[src/rtl/accumulator_ctrl.sv]
// Sequential accumulator stage around an external combinational adder: accepts operands over
// valid/ready, presents acc/operand to the adder, and folds the sum back with overflow tracking.
module accumulator_ctrl #(
    parameter int unsigned WIDTH = 4,
    parameter int unsigned CNT_W = 4
) (
    input  logic             clk,
    input  logic             reset,
    input  logic             in_valid,
    output logic             in_ready,
    input  logic [WIDTH-1:0] in_data,
    input  logic             clear,
    output logic [WIDTH-1:0] add_a,
    output logic [WIDTH-1:0] add_b,
    input  logic [WIDTH-1:0] sum_in,
    output logic [WIDTH-1:0] acc_out,
    output logic             out_valid,
    output logic             ovf,
    output logic [CNT_W-1:0] count
);

    typedef enum logic [1:0] {StIdle, StPresent, StDone} state_e;

    state_e             state_q, state_d;
    logic [WIDTH-1:0]   acc_q, acc_d;
    logic [WIDTH-1:0]   opb_q, opb_d;
    logic               ovf_q, ovf_d;
    logic [CNT_W-1:0]   count_q, count_d;
    logic               out_valid_q, out_valid_d;
    logic               in_ready_q, in_ready_d;

    always_comb begin
        state_d     = state_q;
        acc_d       = acc_q;
        opb_d       = opb_q;
        ovf_d       = ovf_q;
        count_d     = count_q;
        out_valid_d = 1'b0;
        unique case (state_q)
            StIdle: begin
                // clear wins over a pending operand, which stays unaccepted
                if (clear) begin
                    acc_d   = '0;
                    ovf_d   = 1'b0;
                    count_d = '0;
                end else if (in_valid) begin
                    opb_d   = in_data;
                    state_d = StPresent;
                end
            end
            StPresent: begin
                acc_d = sum_in;
                // adder has no carry-out: a wrapped sum is smaller than the old accumulator
                ovf_d = ovf_q | (sum_in < acc_q);
                if (count_q != {CNT_W{1'b1}}) begin
                    count_d = count_q + CNT_W'(1);
                end
                out_valid_d = 1'b1;
                state_d     = StDone;
            end
            StDone: begin
                state_d = StIdle;
            end
            default: begin
                state_d = StIdle;
            end
        endcase
        in_ready_d = (state_d == StIdle);
    end

    always_ff @(posedge clk) begin
        if (reset) begin
            state_q     <= StIdle;
            acc_q       <= '0;
            opb_q       <= '0;
            ovf_q       <= 1'b0;
            count_q     <= '0;
            out_valid_q <= 1'b0;
            in_ready_q  <= 1'b1;
        end else begin
            state_q     <= state_d;
            acc_q       <= acc_d;
            opb_q       <= opb_d;
            ovf_q       <= ovf_d;
            count_q     <= count_d;
            out_valid_q <= out_valid_d;
            in_ready_q  <= in_ready_d;
        end
    end

    assign in_ready  = in_ready_q;
    assign add_a     = acc_q;
    assign add_b     = opb_q;
    assign acc_out   = acc_q;
    assign out_valid = out_valid_q;
    assign ovf       = ovf_q;
    assign count     = count_q;

endmodule

[config.mk]
export PLATFORM = asap7
export DESIGN_NAME = accumulator_ctrl
export DESIGN_NICKNAME = d
export VERILOG_FILES = /design/src/rtl/accumulator_ctrl.sv
export SDC_FILE = /design/constraint.sdc
export NUM_CORES = 1
export LEC_CHECK = 0
export BUFFER_PORTS_ARGS = -buffer_cell BUFx2_ASAP7_75t_R
export CAP_MARGIN = 20
export CORE_MARGIN = 0.75
export CORE_UTILIZATION = 30
export CORNER = BC
export DETAILED_ROUTE_END_ITERATION = 10
export HOLD_SLACK_MARGIN = 6.0
export PLACE_DENSITY = 0.63
export SETUP_SLACK_MARGIN = 10.0
export SYNTH_ARGS = -nofsm -noshare
export SYNTH_HDL_FRONTEND = slang
export SYNTH_SLANG_ARGS = --single-unit
[constraint.sdc]
# times in ps, capacitances in fF
create_clock -name clk -period 190 [get_ports clk]
set_input_delay 38 -clock clk [delete_from_list [all_inputs] [get_ports clk]]
set_output_delay 38 -clock clk [all_outputs]
set_load 2 [all_outputs]
[asap7_excerpts/config.mk]
# From asap7/config.mk (excerpt)
# The design's config.mk overrides what is set with ?=.
export DONT_USE_CELLS          = *x1p*_ASAP7* *xp*_ASAP7*
export DONT_USE_CELLS          += SDF* ICG*
export PLACE_DENSITY ?= 0.60
export MIN_ROUTING_LAYER       ?= M2
export MIN_CLK_ROUTING_LAYER   ?= M4
export MAX_ROUTING_LAYER       ?= M7
[asap7_excerpts/tech.lef]
# From asap7/lef/asap7_tech_1x_201209.lef (excerpt)
LAYER M2
  TYPE ROUTING ;
  DIRECTION HORIZONTAL ;
  WIDTH 0.018 ;
  PITCH 0.045 0.036 ;
END M2
LAYER M3
  TYPE ROUTING ;
  DIRECTION VERTICAL ;
  PITCH 0.036 ;
  WIDTH 0.018 ;
END M3
LAYER M4
  TYPE ROUTING ;
  DIRECTION HORIZONTAL ;
  PITCH 0.048 ;
  WIDTH 0.024 ;
END M4
LAYER M5
  TYPE ROUTING ;
  DIRECTION VERTICAL ;
  PITCH 0.048 ;
  WIDTH 0.024 ;
END M5
LAYER M6
  TYPE ROUTING ;
  DIRECTION HORIZONTAL ;
  PITCH 0.064 ;
  WIDTH 0.032 ;
END M6
LAYER M7
  TYPE ROUTING ;
  DIRECTION VERTICAL ;
  PITCH 0.064 ;
  WIDTH 0.032 ;
  TYPE ROUTING ;
  DIRECTION VERTICAL ;
END M7
# From asap7/lef/asap7sc7p5t_28_R_1x_220121a.lef (excerpt)
SITE asap7sc7p5t
  CLASS CORE ;
  SIZE 0.054 BY 0.270 ;
END asap7sc7p5t
[asap7_excerpts/setRC.tcl]
# From asap7/setRC.tcl (excerpt)
# Resistance in kohm and capacitance in fF, per um of wire. Final timing uses extracted values instead.
set_layer_rc -layer M2 -resistance 4.62311E-02 -capacitance 1.84542E-01
set_layer_rc -layer M3 -resistance 3.63251E-02 -capacitance 1.53955E-01
set_layer_rc -layer M4 -resistance 2.03083E-02 -capacitance 1.89434E-01
set_layer_rc -layer M5 -resistance 1.93005E-02 -capacitance 1.71593E-01
set_layer_rc -layer M6 -resistance 1.18619E-02 -capacitance 1.76146E-01
set_layer_rc -layer M7 -resistance 1.25311E-02 -capacitance 1.47030E-01
set_wire_rc -signal -resistance 3.23151E-02 -capacitance 1.73323E-01
set_wire_rc -clock -resistance 5.13971E-02 -capacitance 1.44549E-01
[asap7_excerpts/cells.lib]
/* Parts of the Liberty data used for synthesis and timing (excerpt, values as in the source).
   Cells: for some kinds of gate, the type with the most instances after synthesis of run 1. It also
   covers part of the worst setup path after layout of run 1. Some of that path's arcs have their
   delay table, with only the index points near the path's slews and loads. Where several tables fit
   an arc's edges, the slowest sets its delay; tables that set no delay on this path are left out.
   Units and nominal conditions, the same in each file, are given once. Everything else is left out.
   */
/* asap7/lib/NLDM/asap7sc7p5t_INVBUF_RVT_FF_nldm_220122.lib.gz */
library (asap7sc7p5t_INVBUF_RVT_FF_nldm_211120) {
  delay_model : table_lookup;
  capacitive_load_unit (1,ff);
  leakage_power_unit : "1pW";
  time_unit : "1ps";
  voltage_unit : "1V";
  nom_temperature : 0;
  nom_voltage : 0.77;
  operating_conditions (PVT_0P77V_0C) {
    process : 1;
    temperature : 0;
    voltage : 0.77;
  }
  cell (INVx1_ASAP7_75t_R) {
    area : 0.04374;
    leakage_power () {
      value : 32.6162;
    }
    pin (Y) {
      direction : output;
      function : "!A";
    }
    pin (A) {
      direction : input;
      capacitance : 0.683716;
    }
  }
}
/* asap7/lib/NLDM/asap7sc7p5t_OA_RVT_FF_nldm_211120.lib.gz */
library (asap7sc7p5t_OA_RVT_FF_nldm_211120) {
  lu_table_template (delay_template_7x7_x1) {
    variable_1 : input_net_transition;
    variable_2 : total_output_net_capacitance;
  }
  cell (OA211x2_ASAP7_75t_R) {
    area : 0.11664;
    pin (Y) {
      direction : output;
      function : "(A1 * B * C) + (A2 * B * C)";
      timing () {
        related_pin : "B";
        timing_sense : positive_unate;
        timing_type : combinational;
        when : "(A1 * !A2 * C)";
        cell_rise (delay_template_7x7_x1) {
          index_1 ("10, 20");
          index_2 ("1.44, 2.88");
          values ( \
            "21.0047, 23.8775", \
            "23.1398, 26.0131" \
          );
        }
      }
    }
    pin (A1) {
      direction : input;
      capacitance : 0.541166;
    }
    pin (A2) {
      direction : input;
      capacitance : 0.570419;
    }
    pin (B) {
      direction : input;
      capacitance : 0.437017;
    }
    pin (C) {
      direction : input;
      capacitance : 0.447261;
    }
  }
}
/* asap7/lib/NLDM/asap7sc7p5t_SIMPLE_RVT_FF_nldm_211120.lib.gz */
library (asap7sc7p5t_SIMPLE_RVT_FF_nldm_250407) {
  lu_table_template (delay_template_7x7) {
    variable_1 : input_net_transition;
    variable_2 : total_output_net_capacitance;
  }
  cell (NAND2x1_ASAP7_75t_R) {
    area : 0.08748;
    cell_leakage_power : 73.0228;
    leakage_power () {
      value : 73.0228;
    }
    pin (Y) {
      direction : output;
      function : "(!A) + (!B)";
      timing () {
        related_pin : "B";
        timing_sense : negative_unate;
        timing_type : combinational;
        cell_rise (delay_template_7x7) {
          index_1 ("20, 40, 80");
          index_2 ("0.72, 1.44");
          values ( \
            "10.0462, 12.84", \
            "13.3297, 16.99", \
            "18.2496, 23.0692" \
          );
        }
      }
    }
    pin (A) {
      direction : input;
      capacitance : 1.07898;
    }
    pin (B) {
      direction : input;
      capacitance : 1.08055;
    }
  }
  cell (OR4x1_ASAP7_75t_R) {
    area : 0.10206;
    pin (Y) {
      direction : output;
      function : "(A) + (B) + (C) + (D)";
      timing () {
        related_pin : "B";
        timing_sense : positive_unate;
        timing_type : combinational;
        cell_fall (delay_template_7x7) {
          index_1 ("20, 40, 80");
          index_2 ("2.88, 5.76, 11.52, 23.04");
          values ( \
            "34.3977, 42.3257, 56.4516, 83.3903", \
            "38.4304, 46.4657, 60.6175, 87.5741", \
            "44.6894, 52.8877, 67.3359, 94.4555" \
          );
        }
      }
    }
    pin (A) {
      direction : input;
      capacitance : 0.65693;
    }
    pin (B) {
      direction : input;
      capacitance : 0.613645;
    }
    pin (C) {
      direction : input;
      capacitance : 0.612334;
    }
    pin (D) {
      direction : input;
      capacitance : 0.630443;
    }
  }
}
/* asap7/lib/NLDM/asap7sc7p5t_SEQ_RVT_FF_nldm_220123.lib */
library (asap7sc7p5t_SEQ_RVT_FF_nldm_220123) {
  lu_table_template (delay_template_7x7) {
    variable_1 : input_net_transition;
    variable_2 : total_output_net_capacitance;
  }
  cell (DFFHQNx1_ASAP7_75t_R) {
    area : 0.2916;
    leakage_power () {
      value : 150.698;
    }
    pin (QN) {
      direction : output;
      function : "IQN";
      timing () {
        related_pin : "CLK";
        timing_sense : non_unate;
        timing_type : rising_edge;
        cell_rise (delay_template_7x7) {
          index_1 ("20, 40, 80");
          index_2 ("0.72, 1.44, 2.88");
          values ( \
            "37.8917, 41.225, 46.6707", \
            "41.5975, 44.9369, 50.3807", \
            "46.4214, 49.7606, 55.2055" \
          );
        }
      }
    }
    pin (CLK) {
      direction : input;
      capacitance : 0.52201;
    }
    pin (D) {
      direction : input;
      capacitance : 0.62135;
    }
    ff (IQN,IQNN) {
      clocked_on : "CLK";
      next_state : "!D";
    }
  }
}
After elaboration in Yosys (flattened, before gate mapping) --
Cells that the tools add are included.
Cells by class: order comparisons 1, bitwise gates (word level) 2, eq/ne operators 4, reduce and logical (&&, ||, !) cells 6, muxes and demuxes 10, $add $sub $neg 1
Operators by type and width (count):
- 4-bit case mux with 2 select lines | 2
- 4-bit two-way mux | 2
- 3-bit AND reduction | 2
- 4-bit by 1-bit adder with 4-bit output (second input constant) | 1
- 2-bit zero test | 2
- 4-bit less-than comparator | 1
- 2-bit two-way mux | 2
- 2-bit inequality test (second input constant) | 2
- 4-bit inequality test (second input constant) | 1
- 2-bit case mux with 2 select lines | 1
- 2-bit by 1-bit equality test with 1-bit output (second input constant) | 1
- 1-bit two-way mux | 2
- 1-bit case mux with 2 select lines | 1
- 2-bit AND reduction | 1
- 2-bit nonzero test | 1
- 1-bit NOT | 1
- 1-bit bitwise OR | 1
Word-level totals: bits of input ports 12, output and inout port bits 19, register bits 17, word-level logic and storage cells 31

Depth between registers and ports, before layout --
Gate-level depths: netlist of run 1.
word-level depth 4, mapped depth 6, depth with buffers taken out 4

Least setup slack after synthesis of run 1 --
OpenSTA, ideal clock, no wires.
path kind register -> register, start point register count_q[0], in the netlist count[0], end point register count_q[1], in the netlist count[1], setup slack 39.2 ps, buffers on the path 0, arrival time 135.5 ps, clock period less this slack 150.8 ps, stages on the path, launching flop included 5, cell sequence DFFHQNx1 -> OR3x1 -> OR3x1 -> OA211x2 -> OAI21x1
Between the ends: cells in the longest elaborated chain, start to end 3, elaborated cells between the ends (all ways) 6
Ends and longest elaborated chain:
- start: declaration | line 28 | logic [CNT_W-1:0] count_q, count_d;
- start signal: assignment | line 85 | count_q <= count_d;
- 4-bit by 1-bit adder with 4-bit output / 4-bit inequality test (equally long branches) | line 56, 55
- 4-bit two-way mux / 2-bit inequality test (equally long branches)
- 4-bit case mux with 2 select lines / 3-bit AND reduction (equally long branches)
Several ways; a longest one is shown, not always the timed one. The select of a mux whose other input is x is not followed. A chain may end at the register's enable or synchronous reset.

Worst setup path after layout of run 1 --
start point register state_q[0], end point register opb_q[1], in the netlist add_b[1]
Between the ends: cells in the longest elaborated chain, start to end 2
Ends and longest elaborated chain:
- start: declaration | line 24 | state_e state_q, state_d;
- start signal: assignment | line 73 | state_q <= StIdle;
- start signal: assignment | line 81 | state_q <= state_d;
- 2-bit zero test | line 39 | unique case (state_q)
- 3-bit AND reduction (no line)
- end signal: assignment | line 83 | opb_q <= opb_d;
- end: declaration | line 26 | logic [WIDTH-1:0] opb_q, opb_d;
No other way between the ends.

Use of the excerpt's cells after synthesis of run 1 --
Cells by type:
- INVx1 | count 17, area 0.744 sq um
- DFFHQNx1 | count 16, area 4.666 sq um
- NAND2x1 | count 6, area 0.525 sq um
- OA211x2 | count 5, area 0.583 sq um
- OR4x1 | count 2, area 0.204 sq um
- other types (21) | count 44, area 4.564 sq um
- all cells | count 90, area 11.285 sq um

Slew, load and delay along the final worst setup path of run 1 --
With extracted wires. A load is pins plus wire; the timer also models wire resistance, so a delay can differ from the table's value at that load.
Launch: path kind register -> register, launch clock arrival 32.4 ps
Arcs:
- DFFHQNx1 | pins CLK to QN, edge in and out rise to rise, wire delay to the input 0.0 ps, slew at the input 21.6 ps, load 2.15 fF, arc delay 44.2 ps
- INVx1 | pins A to Y, edge in and out rise to fall, wire delay to the input 0.1 ps, slew at the input 21.8 ps, load 4.58 fF, arc delay 18.7 ps
- OR4x1 | pins B to Y, edge in and out fall to fall, wire delay to the input 0.4 ps, slew at the input 27.6 ps, load 9.64 fF, arc delay 52.2 ps
- NAND2x1 | pins B to Y, edge in and out fall to rise, wire delay to the input 2.3 ps, slew at the input 57.6 ps, load 0.56 fF, arc delay 14.5 ps
- OA211x2 | pins B to Y, edge in and out rise to rise, wire delay to the input 0.0 ps, slew at the input 15.7 ps, load 0.67 fF, arc delay 20.7 ps
At the end point: arrival time 185.6 ps, data required time 215.9 ps, setup slack 30.3 ps

==> impl_metrics.tcl, run 1 <==
set metrics [dict create \
    grt_remaining_overflow 0 \
    cts_hold_buf 0 \
    syn-cell-area_um2 11.3 \
    cp_num_buf_inv 1 \
    std_cell_rows 22 \
    crit_path_top_delay_cell "OR4x1" \
    slew_headroom_pct 80.2 \
    dieHeight_um 7.63 \
    ys_seq_elements 16 \
    leakage_nw 8.49 \
    hpwl_um 165 \
    worst_setup_path_start_kind "register" \
    min_period_over_period_pct 84.1 \
    numClockSinks 16 \
    dieArea_um2 58.3 \
    cp_max_fo 10 \
    cts-resized-gates 0 \
    drive_gt1_share_pct 45.3 \
    p_switching_mw 0.0667 \
    cts-root-buf "BUFx2" \
    irDropWorstVdd_uv 4460 \
    n_antenna_cell 0 \
    dieWidth_um 7.63 \
    rsz0062_at_grt "false" \
    start_util_pct 31.1 \
    ant_nets 0 \
    cts_setup_buffers 0 \
    routedWlPerCell_um 1.32 \
    synth.avg_cell_area_um2 0.125 \
    synth.largest_area_cell "DFFHQNx1" \
    maxSlewViolCount 0 \
    yosysSeqAreaShare_pct 41.3 \
    cp_slowest_stage_delay_ps 52 \
    period_minus_slack_ps 160 \
    p_seq_share_pct 53.5 \
    io_pins 31 \
    grt_max_degree 11 \
    syn_nets 102 \
    place_ws_ps 28.7 \
    fin_tns_setup_ps 0 \
    cts_tree "done" \
    worstHoldPathType "primary input to register" \
    clk_latency_ps 32 \
    max_freq_mhz 6260 \
    clkTransAtPathRegs_ps 22 \
    drt_first_pass_iters 3 \
    synth.area.top_cells "DFFHQNx1 41%, INVx1 6.6%, OA211x2 5.2%, NAND2x1 4.7%, OA21x2 4.5%" \
    hold_viol 0 \
    skew_ps 1.99 \
    grt_pass1_wl_um 362 \
    drcViolationCount 0 \
    clkPwrFrac_pct 30.3 \
    finalNetCount 130 \
    clock_path_buffers 2 \
    crit_chain "INVx1 > OR4x1 > NAND2x1 > OA211x2" \
    crit_arrival_ps 186 \
    synth_top_area_share_pct 41.3 \
    cts-buffers-inserted 3 \
    h-tree-depth 1 \
    tightest_slew_ps 63.4 \
    endpoint_kind "register" \
    powerDensity_mw_per_mm2 17600 \
    path_class "register to register" \
    drt_first_iter_violations 27 \
    status "completed" \
    worst_slack_ps 30.3 \
    grt_pass1_vias 897 \
    drt_wl_total_um 212 \
    pwr-share-comb_pct 16.3 \
    synth.distinct_cells 26 \
    routed-via-count 876 \
    finalSetupViolations 0 \
    core_area_um2 36.2 \
    io_buffers 30 \
    grtUsageTotal_pct 4.79 \
    syn2layout_area_growth_pct 28.2 \
    cpLargestDelayFamily "simple AND/OR/NAND/NOR gates" \
    cp.required_ps 216 \
    internal_power_mw 0.187 \
    fillerInstances 203 \
    p_sw_share_pct 26.2 \
    viasPerCell 5.44 \
    syn_inst 90 \
    place_congestion 0.484 \
    ys_warn_count 1 \
    drv_cap 0 \
]
-- worst reg2reg max path, delay by kind of cell, from the launching register on --
kind | cells | stage delay, ps
buf+inv | 1 | 19
simple gates | 2 | 69
flops | 1 | 44
compound gates | 1 | 21
-- state kept, by name, summed over array words and instances (netlist names) --
signal and flops:
ovf 1, count 4, in_ready 1, state_q 2, acc_out 4, add_b 4
-- layout by cell type (no fill, tap or decap), drive strengths merged, types with 3 or more instances in the layout --
master and n:
INV 18, DFFHQN 16, NAND2 6, AO32 4, OA21 5, NOR2 4, OR3 3, AO21 3
OA211 5, BUF 36, AND3 3
-- cell families after synthesis --
family	after synthesis	synth area share, %
buffers and inverters	27	14.5
AOI/OAI and AO/OA	23	23.5
and+or+nand+nor	21	16.7
DFF	16	41.3
xor gates and xnor gates	2	2.84
adders and majority gates	1	1.16
-- final timing paths --
| check | start | endpoint | slack, ps | depth (start not counted) |
|---|---|---|---|---|
| setup reg to reg | state_q[0] | add_b[1] | 30 | 4 |
| setup / recovery | state_q[0] | add_b[1] | 30 | 4 |
| hold reg to reg | count[0] | count[0] | 49 | 1 |
| hold / removal | sum_in[1] | acc_out[1] | 18 | 2 |
-- cells in the mapped netlist --
| cell | n |
|---|---|
| AND2x2 | 1 |
| AND3x1 | 3 |
| AND4x1 | 1 |
| AO21x1 | 3 |
| AO221x1 | 1 |
| AO22x1 | 1 |
| AO32x1 | 4 |
| AOI211x1 | 1 |
| BUFx2 | 5 |
| BUFx3 | 2 |
| BUFx4f | 1 |
| BUFx6f | 1 |
| DFFHQNx1 | 16 |
| INVx1 | 17 |
| INVx4 | 1 |
| MAJx2 | 1 |
| NAND2x1 | 6 |
| NOR2x1 | 4 |
| OA211x2 | 5 |
| OA21x2 | 5 |
| OA22x2 | 1 |
| OAI21x1 | 2 |
| OR2x2 | 1 |
| OR3x1 | 3 |
| OR4x1 | 2 |
| XOR2x2 | 2 |
-- power by group through the flow --
stage | sequential (mW) | clock [mW] | combinational [mW]
after CTS | 0.136 | 0.0786 | 0.0416
after global routing | 0.136 | 0.0817 | 0.0437
final | 0.136 | 0.0769 | 0.0413
after global placement | 0.141 | 0 | 0.0411
after detailed placement | 0.141 | 0 | 0.0415
after floorplan | 0.140 | 0 | 0.0298
-- area by class of cell --
cell class                      instances  area [um2]  area share (%)
Tap cell                               44        1.28            8.87
Multi-Input combinational cell         47        4.99            34.5
Sequential cell                        16        4.67            32.3
Timing Repair Buffer                   32        2.36            16.3
Clock buffer                            4       0.335            2.32
Inverter                               18       0.831            5.75
-- stage by stage --
step / hold slack [ps] / total power, mW / cells / utilization, % / cell area [um2]
after floorplan: 40.6 / 0.170 / 90 / - / 11.3
after global placement: 48.5 / 0.182 / 157 / 39.0 / 14.1
after detailed placement: 48.2 / 0.182 / 157 / 39.0 / 14.1
after CTS: 17.5 / 0.256 / 161 / 39.9 / 14.5
after global routing: 17.1 / 0.262 / 161 / 39.9 / 14.5
final: 18.1 / 0.254 / 161 / 39.9 / 14.5
-- layer usage --
layer  track usage, %  vias to the layer above  routed length (um)
M1                  -                      350                   -
M7                  0                        -                   0
M2               9.81                      458                  89
M3               8.96                       48                  93
M6                  0                        0                   0
M5               2.73                        0                  12
M4               2.08                       20                  16
(Power assumes the default switching activity.)
==> run 2, diff against run 1 <==
--- a/config.mk
+++ b/config.mk
@@ -12,7 +12,7 @@
 export CORNER = BC
 export DETAILED_ROUTE_END_ITERATION = 10
 export HOLD_SLACK_MARGIN = 6.0
-export PLACE_DENSITY = 0.63
+export PLACE_DENSITY = 0.64
 export SETUP_SLACK_MARGIN = 10.0
 export SYNTH_ARGS = -nofsm -noshare
 export SYNTH_HDL_FRONTEND = slang
==> constraint.sdc (replaced) <==
# times in ps, capacitances in fF
create_clock -name clk -period 140 [get_ports clk]
set_input_delay 28 -clock clk [delete_from_list [all_inputs] [get_ports clk]]
set_output_delay 28 -clock clk [all_outputs]
set_load 2 [all_outputs]
==> impl_metrics.tcl, run 2 (synthesized netlist as in run 1, its figures left out) <==
set metrics [dict create \
    drt_first_iter_violations 8 \
    ant_nets 0 \
    pwr-share-comb_pct 21.4 \
    status "completed" \
    clkPwrFrac_pct 28.5 \
    max_freq_mhz 7150 \
    io_pins 31 \
    cts_tree "done" \
    cts_hold_buf 0 \
    fin_tns_setup_ps 0 \
    io_buffers 30 \
    place_congestion 0.484 \
    path_class "register to register" \
    slew_headroom_pct 90.3 \
    dieArea_um2 58.3 \
    hpwl_um 171 \
    hold_viol 0 \
    h-tree-depth 1 \
    n_antenna_cell 0 \
    rsz0062_at_grt "true" \
    dieHeight_um 7.63 \
    crit_arrival_ps 167 \
    drive_gt1_share_pct 59.2 \
    grt_remaining_overflow 0 \
    grt_pass1_wl_um 382 \
    dieWidth_um 7.63 \
    min_period_over_period_pct 99.9 \
    irDropWorstVdd_uv 5710 \
    endpoint_kind "register" \
    worstHoldPathType "primary input to register" \
    skew_ps 2.27 \
    routed-via-count 982 \
    internal_power_mw 0.271 \
    clk_latency_ps 33 \
    p_seq_share_pct 50.0 \
    drt_wl_total_um 236 \
    clkTransAtPathRegs_ps 22 \
    start_util_pct 31.1 \
    final_common_cell "BUFx3" \
    core_area_um2 36.2 \
    p_switching_mw 0.0957 \
    tightest_slew_ps 31.0 \
    power_mw 0.366 \
    routedWlPerCell_um 1.27 \
    grt_pass1_vias 981 \
    powerDensity_mw_per_mm2 21100 \
    grt_max_degree 11 \
    period_minus_slack_ps 140 \
    finalNetCount 155 \
    layout_common_cells "35 x BUFx3, 20 x BUFx2, 16 x DFFHQNx1" \
    maxSlewViolCount 0 \
    leakage_nw 12.5 \
    cts-buffers-inserted 3 \
    std_cell_rows 22 \
    p_sw_share_pct 26.1 \
    drcViolationCount 0 \
    drv_cap 0 \
    drt_first_pass_iters 2 \
    cts-root-buf "BUFx2" \
    cp.required_ps 167 \
    finalSetupViolations 0 \
    syn2layout_area_growth_pct 53.9 \
    worst_setup_path_start_kind "register" \
    cp_max_fo 3 \
    numClockSinks 16 \
    viasPerCell 5.28 \
    grtUsageTotal_pct 5.10 \
    clock_path_buffers 2 \
]
-- run 2: changes by cell type in the layout (fill, tap and decap cells not counted), sizes merged --
cell | previous run | this run
BUF | 36 | 61
-- run 2: stage by stage --
stage	hold slack [ps]	setup slack [ps]	cell area [um2]	cells	util [%]
floorplan	30.6	-7.56	11.3	90	-
global placement	44.9	1.14	15.0	166	41.5
detailed placement	45.4	-1.05	15.0	166	41.5
CTS	7.22	2.59	16.5	179	45.4
global route	7.03	-2.59	17.4	186	47.9
finish	7.71	0.205	17.4	186	47.9
-- run 2: worst paths after layout --
check              from          to  slack [ps]  depth (start not counted)
max            count[1]    count[1]         0.2                          4
min reg2reg  acc_out[0]  acc_out[0]          51                          2
min           sum_in[1]  acc_out[1]           8                          2
max reg2reg    count[1]    count[1]         0.2                          4
-- run 2: power groups by stage --
| stage | clock network [mW] | logic (mW) | registers [mW] |
|---|---|---|---|
| after floorplan | 0 | 0.0406 | 0.191 |
| after global placement | 0 | 0.0642 | 0.191 |
| after detailed placement | 0 | 0.0650 | 0.190 |
| after CTS | 0.106 | 0.0714 | 0.183 |
| after global routing | 0.109 | 0.0822 | 0.184 |
| final | 0.105 | 0.0785 | 0.183 |
-- run 2: worst max-delay path: stages (launching register included) --
cell and delay (ps):
DFFHQNx1 43, OR3x1 25, OR3x1 26, OA211x2 30
OAI21x1 9
-- run 2: repair_timing --
action | CTS | global route
pin swaps | 5 | 11
setup buffers | 9 | 7
setup endpoints to repair | 23 | 29
gates resized for setup | 16 | 9
-- run 2: final cells by class --
class                      instances  area [um2]
tap                               44        1.28
clock buffer                       4       0.335
multi-input combinational         47        5.16
timing repair buffer              57        5.00
inverter                          18       0.919
fill                             190        18.9
sequential                        16        4.67
-- run 2: metal layers --
layer	wire [um]	vias to the layer above	GRT usage [%]
M7	0	-	0
M3	116	61	9.63
M6	0	0	0
M2	85	499	10.9
M1	-	400	-
M5	14	0	2.35
M4	20	22	2.15
==> run 3, diff against run 2 <==
--- a/config.mk
+++ b/config.mk
@@ -7,12 +7,14 @@
 export LEC_CHECK = 0
 export BUFFER_PORTS_ARGS = -buffer_cell BUFx2_ASAP7_75t_R
 export CAP_MARGIN = 20
+export CELL_PAD_IN_SITES_DETAIL_PLACEMENT = 0
+export CELL_PAD_IN_SITES_GLOBAL_PLACEMENT = 1
 export CORE_MARGIN = 0.75
 export CORE_UTILIZATION = 30
 export CORNER = BC
 export DETAILED_ROUTE_END_ITERATION = 10
 export HOLD_SLACK_MARGIN = 6.0
-export PLACE_DENSITY = 0.64
+export PLACE_DENSITY = 0.78
 export SETUP_SLACK_MARGIN = 10.0
 export SYNTH_ARGS = -nofsm -noshare
 export SYNTH_HDL_FRONTEND = slang
==> impl_metrics.tcl, run 3 (synthesized netlist as in run 1, its figures left out) <==
set metrics [dict create \
    drive_gt1_share_pct 58.0 \
    drt_first_iter_violations 14 \
    fin_tns_setup_ps 0 \
    cp.required_ps 166 \
    tightest_slew_ps 31.2 \
    routedWlPerCell_um 1.23 \
    dieHeight_um 7.63 \
    worst_setup_path_start_kind "register" \
    layout_common_cells "35 x BUFx3, 18 x BUFx2, 16 x DFFHQNx1" \
    std_cell_rows 22 \
    drcViolationCount 0 \
    cts-root-buf "BUFx2" \
    grt_remaining_overflow 0 \
    crit_path_top_delay_cell "DFFHQNx1" \
    wl_m2_um 89 \
    m4_length_um 18 \
    start_util_pct 31.1 \
    grt_pass1_wl_um 371 \
    n_antenna_cell 0 \
    clock_path_buffers 2 \
    crit_chain "OR3x1 > OR3x1 > OA211x2 > OAI21x1" \
    hold_viol 0 \
    ff2ff_path_depth 4 \
    place_congestion 0.481 \
    multiInputGateArea_um2 5.04 \
    seqCellArea_um2 4.67 \
    status "completed" \
    grt_pass1_vias 984 \
    dr_wl_m3_um 100 \
    r2r-end "count[1]" \
    fillerInstances 201 \
    worstHoldPathType "primary input to register" \
    syn2layout_area_growth_pct 49.5 \
    io_pins 31 \
    period_minus_slack_ps 138 \
    rsz0062_at_grt "true" \
    endpoint_kind "register" \
    drv_cap 0 \
    powerDensity_mw_per_mm2 20100 \
    dieWidth_um 7.63 \
    grtUsageTotal_pct 5.03 \
    core_area_um2 36.2 \
    drt_first_pass_iters 2 \
    cts-buffers-inserted 3 \
    ant_nets 0 \
    dieArea_um2 58.3 \
    grt_max_degree 11 \
    holdPathStages 2 \
    finalSetupViolations 0 \
    dpl_cell_area_um2 15.0 \
    skew_ps 2.21 \
    numClockSinks 16 \
    cp_max_fo 3 \
    crit_arrival_ps 164 \
    clkTransAtPathRegs_ps 20 \
    top_layer_used "M5" \
    cts_tree "done" \
    final_cell_area_um2 16.9 \
    cpMostUsedCell "OR3x1" \
    whs_endpoint "acc_out[0]" \
    regToRegSetupSlack_ps 2 \
    r2r_start "count[1]" \
    slew_headroom_pct 90.2 \
    finalNetCount 152 \
    final_common_cell "BUFx3" \
    irDropWorstVdd_uv 5010 \
    path_class "register to register" \
    h-tree-depth 1 \
    cts_hold_buf 0 \
    routed-via-count 925 \
    clk_latency_ps 32 \
    max_freq_mhz 7240 \
    maxSlewViolCount 0 \
    io_buffers 30 \
    drt_wl_total_um 223 \
    viasPerCell 5.08 \
    finish.utilization_pct 46.5 \
    leakage_nw 12.1 \
    cp_slowest_stage_delay_ps 43 \
    hp-start "sum_in[0]" \
    min_period_over_period_pct 98.7 \
    hpwl_um 175 \
]
[run 3: changes by cell type in the layout (fill, tap and decap cells not counted), sizes merged]
cell	previous run	this run
BUF	61	57
[run 3: cell type report]
cell class | count | area share [%]
multi-input cells | 47 | 29.9
repair buffers | 54 | 28.1
flip-flops and latches | 16 | 27.7
well taps | 44 | 7.61
inverters | 18 | 5.45
clock buffers | 3 | 1.30
[run 3: critical path, delay by kind of cell, from the launching register on]
family / cells / cell delay [ps]
AND/OR/NAND/NOR: 2 / 50
flip-flops: 1 / 43
AO/OA/AOI/OAI: 2 / 39
[run 3: how the worst max path moves through the flow]
stage | slack (ps) | start | cells past startpoint | end
floorplan | -8 | count[0] | 4 | count[1]
global placement | 0.9 | count[1] | 4 | count[1]
detailed placement | -2 | count[1] | 4 | count[1]
CTS | 2 | count[1] | 4 | count[1]
global route | -3 | count[1] | 4 | count[1]
finish | 2 | count[1] | 4 | count[1]
[run 3: what timing repair did]
action	in CTS	in global routing
setup buffers	8	4
pin swaps	5	7
endpoints found under the setup margin	21	32
cloned	0	1
gates resized for setup	14	13
[run 3: where the power goes]
part	switching (mW)	internal (mW)	total [mW]
Clock	0.0522	0.0293	0.0815
Combinational	0.0315	0.0422	0.0737
Sequential	0.00420	0.179	0.184
Total	0.0879	0.251	0.339
[run 3: stage by stage]
step,hold slack [ps],std cells,power (mW),setup slack (ps)
final,8.17,182,0.339,1.85
after global routing,6.76,182,0.351,-3.11
after CTS,7.84,177,0.336,1.71
after detailed placement,45.1,166,0.255,-2.25
after global placement,44.9,166,0.254,0.852
after floorplan,30.6,90,0.231,-7.56
[run 3: per-layer routing]
layer / global-route usage [%] / up-vias
M3: 9.74 / 53
M6: 0 / 0
M4: 2.51 / 22
M7: 0 / -
M5: 2.20 / 0
M2: 10.2 / 457
M1: - / 393
